[config.mk]
export PLATFORM = ihp-sg13g2
export DESIGN_NAME = reg_user_seq
export DESIGN_NICKNAME = d
export VERILOG_FILES = /design/src/rtl/genius_pkg.sv /design/src/rtl/seq_cmp.sv /design/src/rtl/reg_user_seq.sv
export SDC_FILE = /design/constraint.sdc
export NUM_CORES = 1
export LEC_CHECK = 0
export BUFFER_PORTS_ARGS = -buffer_cell sg13g2_buf_2
export CAP_MARGIN = 20
export CORE_ASPECT_RATIO = 1.25
export CORE_MARGIN = 25
export CORE_UTILIZATION = 35
export CTS_CLUSTER_SIZE = 8
export DETAILED_ROUTE_END_ITERATION = 10
export GPL_ROUTABILITY_DRIVEN = 1
export SYNTH_ARGS = -nofsm -noshare
export SYNTH_HDL_FRONTEND = slang
export SYNTH_HIERARCHICAL = 1
export SYNTH_SLANG_ARGS = --single-unit
[constraint.sdc]
create_clock -name clk -period 2.1 [get_ports clk]
set_input_delay 0.315 -clock clk [delete_from_list [all_inputs] [get_ports clk]]
set_output_delay 0.315 -clock clk [all_outputs]
set_load 0.02 [all_outputs]
[src/rtl/genius_pkg.sv]
// Shared definitions for the genius game: sequence FSM states and default
// entry geometry used by the player-sequence register and its peers.
package genius_pkg;

    localparam int GENIUS_ENTRY_W = 4;
    localparam int GENIUS_DEPTH   = 16;

    typedef enum logic [1:0] {
        COLLECT = 2'd0,
        DONE    = 2'd1,
        FAIL    = 2'd2
    } seq_state_t;

endpackage

[src/rtl/seq_cmp.sv]
// Selects one slot of the packed reference sequence and compares it with the
// incoming player entry. Purely combinational.
module seq_cmp #(
    parameter int ENTRY_W = 4,
    parameter int DEPTH   = 16,
    parameter int IW      = 4
) (
    input  logic [ENTRY_W-1:0]       din,
    input  logic [ENTRY_W*DEPTH-1:0] ref_data,
    input  logic [IW-1:0]            idx,
    output logic                     match
);

    logic [ENTRY_W-1:0] ref_slot;

    // An index past the last slot selects zero rather than wrapping.
    always_comb begin
        ref_slot = '0;
        for (int i = 0; i < DEPTH; i++) begin
            if (idx == IW'(i)) begin
                ref_slot = ref_data[i*ENTRY_W +: ENTRY_W];
            end
        end
    end

    assign match = (din == ref_slot);

endmodule

[src/rtl/reg_user_seq.sv]
// Player sequence register: collects entries one per strobe, checks each
// against the expected sequence and reports round completion or first error.
module reg_user_seq
    import genius_pkg::*;
#(
    parameter int ENTRY_W = GENIUS_ENTRY_W,
    parameter int DEPTH   = GENIUS_DEPTH,
    parameter int CW      = $clog2(DEPTH + 1)
) (
    input  logic                     clk,
    input  logic                     R,
    input  logic                     E,
    input  logic                     clr,
    input  logic [ENTRY_W-1:0]       din,
    input  logic [ENTRY_W*DEPTH-1:0] ref_data,
    input  logic [CW-1:0]            level,
    output logic [ENTRY_W*DEPTH-1:0] q,
    output logic [CW-1:0]            count,
    output logic                     full,
    output logic                     done,
    output logic                     err,
    output logic [CW-1:0]            err_idx
);

    localparam int IW = (DEPTH > 1) ? $clog2(DEPTH) : 1;

    seq_state_t         state;
    seq_state_t         next_state;
    logic [ENTRY_W-1:0] mem [DEPTH];
    logic [CW-1:0]      eff_level;
    logic [CW-1:0]      next_count;
    logic [IW-1:0]      slot_idx;
    logic               accept;
    logic               match;

    assign full       = (count == CW'(DEPTH));
    assign slot_idx   = count[IW-1:0];
    assign next_count = count + CW'(1);
    assign accept     = (state == COLLECT) && E && !clr && !full;
    assign done       = (state == DONE);
    assign err        = (state == FAIL);

    // Out-of-range or zero level means "fill the whole buffer".
    always_comb begin
        eff_level = level;
        if (level == '0 || level > CW'(DEPTH)) begin
            eff_level = CW'(DEPTH);
        end
    end

    seq_cmp #(
        .ENTRY_W (ENTRY_W),
        .DEPTH   (DEPTH),
        .IW      (IW)
    ) u_seq_cmp (
        .din      (din),
        .ref_data (ref_data),
        .idx      (slot_idx),
        .match    (match)
    );

    always_ff @(posedge clk or posedge R) begin
        if (R) begin
            state <= COLLECT;
        end else begin
            state <= next_state;
        end
    end

    always_comb begin
        next_state = state;
        if (clr) begin
            next_state = COLLECT;
        end else if (accept) begin
            if (!match) begin
                next_state = FAIL;
            end else if (next_count == eff_level) begin
                next_state = DONE;
            end
        end
    end

    // A mismatching entry is still stored and counted; err_idx keeps its slot.
    always_ff @(posedge clk or posedge R) begin
        if (R) begin
            count   <= '0;
            err_idx <= '0;
            for (int i = 0; i < DEPTH; i++) begin
                mem[i] <= '0;
            end
        end else if (clr) begin
            count   <= '0;
            err_idx <= '0;
            for (int i = 0; i < DEPTH; i++) begin
                mem[i] <= '0;
            end
        end else if (accept) begin
            mem[slot_idx] <= din;
            count         <= next_count;
            if (!match) begin
                err_idx <= count;
            end
        end
    end

    for (genvar g = 0; g < DEPTH; g++) begin : g_pack
        assign q[g*ENTRY_W +: ENTRY_W] = mem[g];
    end

endmodule

# Word level (Yosys, flattened, before mapping)
# Cells that the tools add are included.
[totals]
regBits = 76
latchBits = 0
ramBits = 0
mem_bits_ro = 0
inputBits = 77
out_inout_bits = 77
elab_cells = 90
n_memories = 0
[op_classes]
add_sub_neg = 1
mul = 0
div = 0
magnitude_cmp = 3
n_eq_ne = 22
n_shift = 0
n_mux = 31
n_bitwise = 1
n_reduce_logical = 13
[op_table]
columns = ["operator", "n"]
rows = [
  ["64-bit two-way mux", 2],
  ["4-bit two-way mux", 17],
  ["64-bit bitwise mux", 1],
  ["4-bit equality test (second input constant)", 8],
  ["5-bit two-way mux", 6],
  ["4-bit demux with 4-bit select", 1],
  ["4-bit by 3-bit equality test with 1-bit output (second input constant)", 4],
  ["4-bit by 2-bit equality test with 1-bit output (second input constant)", 2],
  ["2-bit two-way mux", 4],
  ["5-bit by 1-bit adder with 5-bit output (second input constant)", 1],
  ["5-bit equality test", 1],
  ["5-bit equality test (second input constant)", 1],
  ["5-bit >= comparator (second input constant)", 1],
  ["5-bit > comparator (second input constant)", 1],
  ["5-bit logical NOT", 1],
  ["5-bit by 1-bit < comparator with 1-bit output (second input constant)", 1],
  ["4-bit inverter with 5-bit output", 1],
  ["4-bit by 1-bit equality test with 1-bit output (second input constant)", 1],
  ["4-bit equality test", 1],
  ["1-bit logical AND", 4],
  ["4-bit logical NOT", 1],
  ["2-bit AND reduction", 2],
  ["3-bit by 2-bit != test with 1-bit output (second input constant)", 1],
  ["2-bit by 1-bit equality test with 1-bit output (second input constant)", 1],
  ["other kinds (6)", 7],
]

# Longest topological paths before layout
# Gate-level depths: netlist of run 1.
[depth]
word_depth = 21
ltp_mapped = 12
mapped_depth_nobuf = 10

# Hierarchy
# Netlist of run 1, hierarchy kept.
[modules_own_cells]
columns = ["mod", "instances", "cells_per_inst", "area_per_inst_um2", "seq_area_each_um2"]
rows = [
  ["reg_user_seq", 1, 378, 6557.2, 3723.1],
  ["seq_cmp", 1, 109, 1373.1, 0.0],
]

# Worst setup path before layout of run 1
# Ideal clock, no wire load.
[synth_path]
path_kind = "flip-flop to flip-flop"
from = "register count[2]"
to = "register state[0]"
setup_ns = 0.117
arrival_ns = 1.563
required_time_ns = 1.983
setup_slack_ns = 0.421
stages_incl_launch_ff = 13
n_path_buf = 2
synth_period_minus_slack_ns = 1.679
path_cell_list = "dfrbpq_1 > buf_16 > buf_16 > nor2b_2 > mux4_1 > o21ai_1 > nand4_1 > xor2_1 > nor4_2 > inv_1 > nor4_1 > and4_1 > a21o_1"
[synth_between]
elab_chain_len = 21
word_cells_on_any_way = 44
cone_classes = "1 x add/sub; 19 x eq/ne; 19 x mux; 5 x reduce/logical"
[synth_rtl]
columns = ["element", "line_no", "text"]
rows = [
  ["start, declared", "reg_user_seq.sv:18", "output logic [CW-1:0] count,"],
  ["start signal, assigned", "reg_user_seq.sv:99", "count <= next_count;"],
  ["4-bit logical NOT", "seq_cmp.sv:20", "if (idx == IW'(i)) begin"],
  ["4-bit two-way mux (15 in series)", "seq_cmp.sv:20", ""],
  ["4-bit two-way mux (*)", "seq_cmp.sv:20", ""],
  ["4-bit equality test (*)", "seq_cmp.sv:26", "assign match = (din == ref_slot);"],
  ["named net match", "reg_user_seq.sv:34", "logic match;"],
  ["2-bit two-way mux", "reg_user_seq.sv:75", "if (!match) begin"],
  ["2-bit two-way mux", "reg_user_seq.sv:74", "end else if (accept) begin"],
  ["2-bit two-way mux", "reg_user_seq.sv:72", "if (clr) begin"],
  ["end signal, assigned", "reg_user_seq.sv:66", "state <= next_state;"],
  ["end, declared", "reg_user_seq.sv:27", "seq_state_t state;"],
]
# The timed path passes the listed nets; every way through them passes the cells marked *. The select of a mux whose other input is x is not followed.
# A chain may end at the register's enable or synchronous reset.

# Worst setup path in the final report of run 1
[layout_path]
from = "register count[3]"
to = "register state[0]"
# The elaborated chain is that of the path after synthesis.

==> results of run 1 <==
## power groups by stage
| stage | Combinational, mW | Sequential, mW | Clock, mW |
|---|---|---|---|
| 5_1_grt | 0.312 | 1.99 | 1.71 |
| 2_1_floorplan | 0.161 | 2.02 | 0 |
| 4_1_cts | 0.286 | 1.99 | 1.65 |
| 3_5_place_dp | 0.285 | 2.01 | 0 |
| 6_report | 0.287 | 1.99 | 1.62 |
| 3_3_place_gp | 0.281 | 2.00 | 0 |
## what timing repair did
| action | CTS | global route |
|---|---|---|
| endpoints found under the hold margin | 0 | 0 |
| resized for setup | 0 | 2 |
| endpoints found under the setup margin | 0 | 1 |
| setup buffers | 0 | 0 |
## synth_stat cells (3+ instances only)
cell,n
a21o_1,3
a21oi_1,62
a221oi_1,6
a22oi_1,13
and2_1,10
buf_1,22
buf_2,6
buf_8,4
dfrbpq_1,76
inv_1,11
mux2_1,26
mux4_1,3
nand2_1,67
nand2b_1,20
nand3_1,38
nand3b_1,7
nand4_1,3
nor2_1,18
nor2b_1,31
nor2b_2,4
nor3_1,5
nor4_1,3
nor4_2,4
o21ai_1,19
or2_1,4
xnor2_1,9
## metal layers
layer | routed length (um) | share of wire (%) | up-vias | track usage, %
Metal2 | 11200 | 51 | 1982 | 17.9
Metal5 | 7 | 0.032 | - | 0
Metal1 | - | - | 2161 | -
Metal4 | 376 | 1.7 | 2 | 0
Metal3 | 10400 | 47 | 96 | 11.8
## worst paths after layout
kind,cells past startpoint,to,slack (ps)
min reg2reg,2,q[21]$_DFFE_PP0P_,300
min,2,q[56]$_DFFE_PP0P_,200
max in group asynchronous,4,q[19]$_DFFE_PP0P_,1160
min in group asynchronous,2,q[42]$_DFFE_PP0P_,380
max reg2reg,12,state[0]$_DFFE_PP0P_,170
max,12,state[0]$_DFFE_PP0P_,170
## cells by family (layout without fill, tap and decap cells)
| family | Yosys count | count (layout) | synth area share [%] |
|---|---|---|---|
| and+or+nand+nor | 219 | 219 | 24.7 |
| AOI/OAI and AO/OA | 103 | 103 | 12.6 |
| DFF | 76 | 76 | 46.9 |
| buffers and inverters | 49 | 255 | 6.34 |
| muxes | 29 | 29 | 7.39 |
| xor gates and xnor gates | 11 | 11 | 2.01 |
## sequential cells by signal (all words and copies together), names as in the netlist
name     cells
count        5
err_idx      5
q           64
state        2
## layout make-up
class,count,area (um2),share of cell area [%]
flip-flops and latches,76,3720,36.6
clock buffers,17,749,7.36
multi-input cells,362,3710,36.4
clock inverters,4,21.8,0.214
inverters,13,74.4,0.730
repair buffers,221,1910,18.8
## metrics by stage
step | instance area, um2 | hold WS, ps | utilization (%)
floorplan | 7930 | 307 | -
global placement | 9410 | 290 | 42.2
detailed placement | 9410 | 292 | 42.2
CTS | 10200 | 171 | 45.7
global route | 10200 | 185 | 45.7
finish | 10200 | 198 | 45.7
## worst max-delay path: stages, from the launching register on
cell and delay, ps:
dfrbpq_1 180, buf_1 180, buf_1 170, nor2_2 70
a22oi_1 100, o21ai_1 80, nor4_1 170, xnor2_1 120
nor4_2 200, inv_1 70, nor4_1 170, and4_1 190
a21o_1 100
==> metrics.txt, run 1 <==
status finished with violations; failing checks max-fanout violations; Post-Route WL 21.9 mm; hold crit path type input pin to flip-flop; clk_skew 5.09 ps; Clock Latency Late Sink 300 ps; endpoints failing setup 0; die height 218 um; hold buffers post-CTS 0; fillers 1329; vias per inst 6.12; Net Switching 646 uW; Starting Density 35.6%; Max-Cap Viols 0; Hold Crit Start clr; internal power 3.25 mW; required time of the critical path 2280 ps; max-fanout violation count 1; top post-synthesis cells by area dfrbpq_1, a21oi_1, nand2_1, mux2_1, nand3_1; Final Non-Filler Cells 693; fraction of layout cells with a size suffix above 1 27.0%; setup_tns 0 ps; Place WS 161 ps; clock root cell buf_8; Hold Fails Final Rpt 0; power per cell area 383 mW/mm2; # clock sinks 76; Layout area overhead 28.4%; Sw Ratio 16.6%; vias 4241; initial antenna violation count 0; vias in the first global route 4366; TritonCTS buffer count 17; core region area 0.0223 mm2; worst IR drop on VDD 0.00616 V; DR pass1 iterations 4; CTS tree done; Final period util 91.9%; sequential fraction of design power 51.0%; number of routed nets with antenna violations 0; n_diodes 0; most common cell after layout, fill and taps aside buf_2; top-area cell type share of the netlist area 46.9%; Iter 0 DRT Violations 288; Post-Syn Instances 487; share of total power in the clock network 41.6%; Buffers on Ports 153; Slew HR 79.6%; post-layout min period 1930 ps; nets 768; die area 0.0403 mm2; yosys warns 4; largest net degree at the start of global routing 17; global-route wire length before repair 32.5 mm; critical path peak fanout 8; maximum clock insertion buffer count 2; Slew Viols, Final 0; Critical Path Source count[3]$_DFFE_PP0P_; placed instance count 672; post-route setup slack 169 ps; crit path launch type flip-flop; row count 44; post-synthesis register bit count 76; PnR Total Power 3.90 mW; gr ovfl total 0; Seq/Total Area, Yosys 46.9%; Synth Flop Type dfrbpq_1; Reg clk slew, reported paths 30 ps; Crit Reg-Reg Startpoint count[3]$_DFFE_PP0P_; Mean Syn Cell Area 16.3 um2; CP endpoint kind flip-flop; gr usage total 7.27%; Setup CP Type flip-flop to flip-flop; worst slew pin tran 512 ps; io pins 154; GPL Wtd Cong 0.634; leading area contributor after synthesis dfrbpq_1; combinational fraction of design power 7.4%; Chip Width 185 um; most frequent cells in the layout buf_2, dfrbpq_1, nand2_1; H-tree lvl count 4; FMAX 518 MHz; Leak 817 nW; post-synth cell types 34; # Taps 0; Residual DRC 0; DPL Wire Length 18.2 mm; Arr. time, crit path 2110 ps; synthesized cell area 0.00793 mm2; Routed WL per cell 31.7 um; RSZ-0062 raised after global routing no; syn_nets 564
No activity file was read; power rests on OpenSTA's default activity.
==> run 2, diff against run 1 <==
Settings changed: CELL_PAD_IN_SITES_DETAIL_PLACEMENT set to 0, CELL_PAD_IN_SITES_GLOBAL_PLACEMENT set to 1, PLACE_DENSITY_LB_ADDON set to 0.1.
==> run 2 against run 1 <==
Largest cell class unchanged. Critical endpoint unchanged. Critical path type unchanged. Clock-buffer cell count did not move. Utilization rose by 0.19 points. The run still ends with max-fanout violations unresolved. Combinational power barely moved. Via count fell by 0.75%. Sequential share of layout area fell by 0.13 points. Register-to-register slack improved by 40 ps. Routed wire length rose by 1.1%. Global-route usage barely moved.
==> metrics.txt, run 2 (synthesis gave the netlist of run 1 again) <==
status finished with violations; failing checks max-fanout violations; max reg flops 64; worst slew pin tran 390 ps; gr usage total 7.29%; Hold Fails Final Rpt 0; hold crit path type input pin to flip-flop; power per cell area 382 mW/mm2; global-route wire length before repair 32.3 mm; RSZ-0062 raised after global routing no; DR pass1 iterations 4; placed instance count 676; Iter 0 DRT Violations 182; Max-Cap Viols 0; Final period util 90.0%; Post-Route WL 22.2 mm; most common cell after layout, fill and taps aside buf_2; postcts setup bufs 0; Arr. time, crit path 2070 ps; Buffers on Ports 153; # Taps 0; Residual DRC 0; H-tree lvl count 4; initial antenna violation count 0; largest net degree at the start of global routing 17; required time of the critical path 2280 ps; die area 0.0403 mm2; FMAX 529 MHz; worst IR drop on VDD 0.0130 V; fillers 1381; Reg clk slew, reported paths 30 ps; Chip Width 185 um; DPL Wire Length 18.2 mm; gr ovfl total 0; Leak 806 nW; TritonCTS buffer count 17; Slew Viols, Final 0; vias in the first global route 4415; clk_skew 5.19 ps; fraction of layout cells with a size suffix above 1 27.7%; # clock sinks 76; row count 44; crit path launch type flip-flop; post-layout min period 1890 ps; Layout area overhead 28.9%; Setup CP Type flip-flop to flip-flop; critical path peak fanout 8; Slew HR 84.5%; max-fanout violation count 1; io pins 154; Clock Latency Late Sink 290 ps; endpoints failing setup 0; vias per inst 6.04; n_diodes 0; Final Non-Filler Cells 697; nets 772; vias 4209; die height 218 um; maximum clock insertion buffer count 2; GPL Wtd Cong 0.596; CTS tree done; clock root cell buf_8; Routed WL per cell 31.8 um; CP endpoint kind flip-flop; setup_tns 0 ps; core region area 0.0223 mm2; most frequent cells in the layout buf_2, dfrbpq_1, nand2_1; Starting Density 35.6%; number of routed nets with antenna violations 0
-- run 2: report_power, final --
group | internal, mW | switching [mW] | total [mW]
sequential | 1.98 | 0.0100 | 1.99
clock | 1.14 | 0.487 | 1.63
combinational | 0.125 | 0.159 | 0.284
-- run 2: worst max-delay path: stages, from the launching register on --
cell and delay, ps:
dfrbpq_2 240, buf_2 150, buf_1 150, mux4_1 160, nand2_1 80, o21ai_1 60, a221oi_1 130, xnor2_1 140
nor4_2 170, inv_1 60, nor4_1 160, and4_1 180, a21o_1 100
-- run 2: area by class of cell --
class / instances / area (um2) / area share, %
flip-flops and latches: 76 / 3720 / 36.4
multi-input cells: 362 / 3710 / 36.3
repair buffers: 225 / 1950 / 19.0
clock buffers: 17 / 749 / 7.33
inverters: 13 / 74.4 / 0.727
clock inverters: 4 / 21.8 / 0.213
-- run 2: layer usage --
metal   up-vias  share of wire [%]  wire, um  track usage [%]
Metal5        -                  0         0                0
Metal4        0                1.9       414                0
Metal3       63                 47     10500             12.0
Metal2     1968                 51     11300             17.6
Metal1     2178                  -         -                -
-- run 2: stage by stage --
stage / hold slack [ps] / instance area (um2) / setup WS, ps / util, % / power (mW)
after floorplan: 307 / 7930 / 256 / - / 2.18
after global placement: 290 / 9450 / 160 / 42.4 / 2.29
after detailed placement: 290 / 9450 / 95.1 / 42.4 / 2.29
after CTS: 173 / 10200 / 64.0 / 45.9 / 3.93
after global routing: 167 / 10200 / 72.0 / 45.9 / 4.02
final: 193 / 10200 / 210 / 45.9 / 3.91
-- run 2: final timing paths --
path                                 startpoint                    to  slack (ps)  cells after the start
setup / recovery           count[2]$_DFFE_PP0P_  state[0]$_DFFE_PP0P_         210                     12
hold / removal                              clr     q[49]$_DFFE_PP0P_         190                      2
setup reg to reg           count[2]$_DFFE_PP0P_  state[0]$_DFFE_PP0P_         210                     12
hold reg to reg               q[11]$_DFFE_PP0P_     q[11]$_DFFE_PP0P_         290                      2
max in group asynchronous                     R     q[20]$_DFFE_PP0P_        1200                      5
min in group asynchronous                     R     q[40]$_DFFE_PP0P_         370                      2
-- run 2: timing repair --
item | 4_1_cts | 5_1_grt
gates resized for setup | 0 | 3
setup endpoints to repair | 0 | 6
hold buffers | 0 | 0
==> run 3, diff against run 2 <==
Settings changed: CTS_BUF_LIST set to sg13g2_buf_8.
==> run 3 against run 2 <==
The flow still finishes with violations (max-fanout violations). Via count down 0.33%. Setup slack lost 51 ps. Flip-flop and latch count unchanged. Utilization shrank 1.6 points. Routed wire length shrank 0.19%. Power decreased by 17%. Die area is the same. Sequential power hardly changed. Combinational power about the same. Worst hold slack improved by 67 ps. Critical path depth unchanged. Non-clock buffer count unchanged. Critical endpoint unchanged. Largest power group unchanged.
==> metrics.txt, run 3 (synthesis gave the netlist of run 1 again) <==
Worst Reg-to-Reg Cells 12; CTS tree done; Slew Viols, Final 0; PnR Total Power 3.25 mW; internal power 2.70 mW; Leak 817 nW; CP endpoint kind flip-flop; Buffers on Ports 153; hold crit path type input pin to flip-flop; Routed WL per cell 31.8 um; vias 4195; max reg flops 64; Crit Reg-Reg Startpoint count[2]$_DFFE_PP0P_; Starting Density 35.6%; Final period util 92.4%; Post-Route WL 22.2 mm; RSZ-0062 raised after global routing no; crit path launch type flip-flop; initial antenna violation count 0; vias per inst 6.02; post-layout min period 1940 ps; max-fanout violation count 1; DPL Wire Length 18.2 mm; sequential fraction of design power 61.1%; combinational fraction of design power 8.7%; Place WS 95.1 ps; clock root cell buf_8; Reg clk slew, reported paths 30 ps; most common cell after layout, fill and taps aside buf_2; number of routed nets with antenna violations 0; Layout area overhead 24.5%; Final Non-Filler Cells 697; vias in the first global route 4402; multi-input logic area 0.00371 mm2; Setup CP Type flip-flop to flip-flop; largest net degree at the start of global routing 17; H-tree lvl count 4; maximum clock insertion buffer count 2; required time of the critical path 2210 ps; global-route wire length before repair 32.2 mm; Hold Crit Start clr; Arr. time, crit path 2050 ps; Iter 0 DRT Violations 180; row count 44; Net Switching 555 uW; fillers 1406; TritonCTS buffer count 17; core region area 0.0223 mm2; clk_skew 3.18 ps; postcts setup bufs 0; setup_tns 0 ps; status finished with violations; worst slew pin tran 372 ps; Max-Cap Viols 0; # Taps 0; endpoints failing setup 0; die height 218 um; Sequential Area 0.00372 mm2; DR pass1 iterations 5; gr ovfl total 0; Clock Latency Late Sink 230 ps; Residual DRC 0; Chip Width 185 um; Sw Ratio 17.1%; critical path peak fanout 8; worst IR drop on VDD 0.00893 V; post-route setup slack 159 ps; GPL Wtd Cong 0.596; power per cell area 330 mW/mm2; fraction of layout cells with a size suffix above 1 27.4%; die area 0.0403 mm2; io pins 154; failing checks max-fanout violations; nets 772; # clock sinks 76; Hold Fails Final Rpt 0; hold depth 2; n_diodes 0; FMAX 515 MHz; Critical Path Source count[2]$_DFFE_PP0P_; most frequent cells in the layout buf_2, dfrbpq_1, nand2_1; Slew HR 85.2%; placed instance count 676; gr usage total 7.25%; share of total power in the clock network 30.2%; hold buffers post-CTS 0
run 3: worst paths after layout:
path,endpoint,slack (ps)
min reg2reg,q[11]$_DFFE_PP0P_,300
max reg2reg,state[0]$_DFFE_PP0P_,160
max in group asynchronous,q[22]$_DFFE_PP0P_,1130
max,state[0]$_DFFE_PP0P_,160
min,q[49]$_DFFE_PP0P_,260
min in group asynchronous,q[40]$_DFFE_PP0P_,440
run 3: power groups by stage:
stage               combinational (mW)  sequential [mW]  clock [mW]
global placement                 0.286             2.01           0
finish                           0.283             1.99       0.981
floorplan                        0.161             2.02           0
global route                     0.311             1.99        1.06
detailed placement               0.285             2.01           0
CTS                              0.287             1.99        1.00
run 3: repair_timing:
| action | in CTS | in global routing |
|---|---|---|
| endpoints found under the hold margin | 0 | 0 |
| endpoints found under the setup margin | 0 | 4 |
| gates resized for setup | 0 | 1 |
run 3: per-layer routing:
layer / GRT usage (%) / part of all wire [%] / routed length [um] / vias to the layer above
Metal5: 0 / 0 / 0 / -
Metal4: 0 / 2.3 / 506 / 0
Metal2: 17.5 / 50 / 11200 / 1966
Metal3: 12.0 / 47 / 10500 / 58
Metal1: - / - / - / 2171
run 3: final cells by class:
cell class | instances | share of cell area [%]
repair buffers | 225 | 19.7
inverters | 13 | 0.754
clock inverters | 4 | 0.221
flip-flops and latches | 76 | 37.7
multi-input cells | 362 | 37.5
clock buffers | 17 | 4.06
run 3: through the flow:
| step | utilization, % | area (um2) | hold slack, ps |
|---|---|---|---|
| 2_1_floorplan | - | 7930 | 307 |
| 3_3_place_gp | 42.4 | 9450 | 290 |
| 3_5_place_dp | 42.4 | 9450 | 290 |
| 4_1_cts | 44.3 | 9870 | 247 |
| 5_1_grt | 44.3 | 9870 | 243 |
| 6_report | 44.3 | 9870 | 260 |
run 3: critical path, stage by stage (launching register included):
cell and delay, ps:
dfrbpq_1 290, buf_2 180, buf_1 140, mux4_1 160, nand2_1 70, o21ai_1 60
a221oi_1 130, xnor2_1 130, nor4_2 170, inv_1 60, nor4_1 160, and4_1 180
a21o_1 100
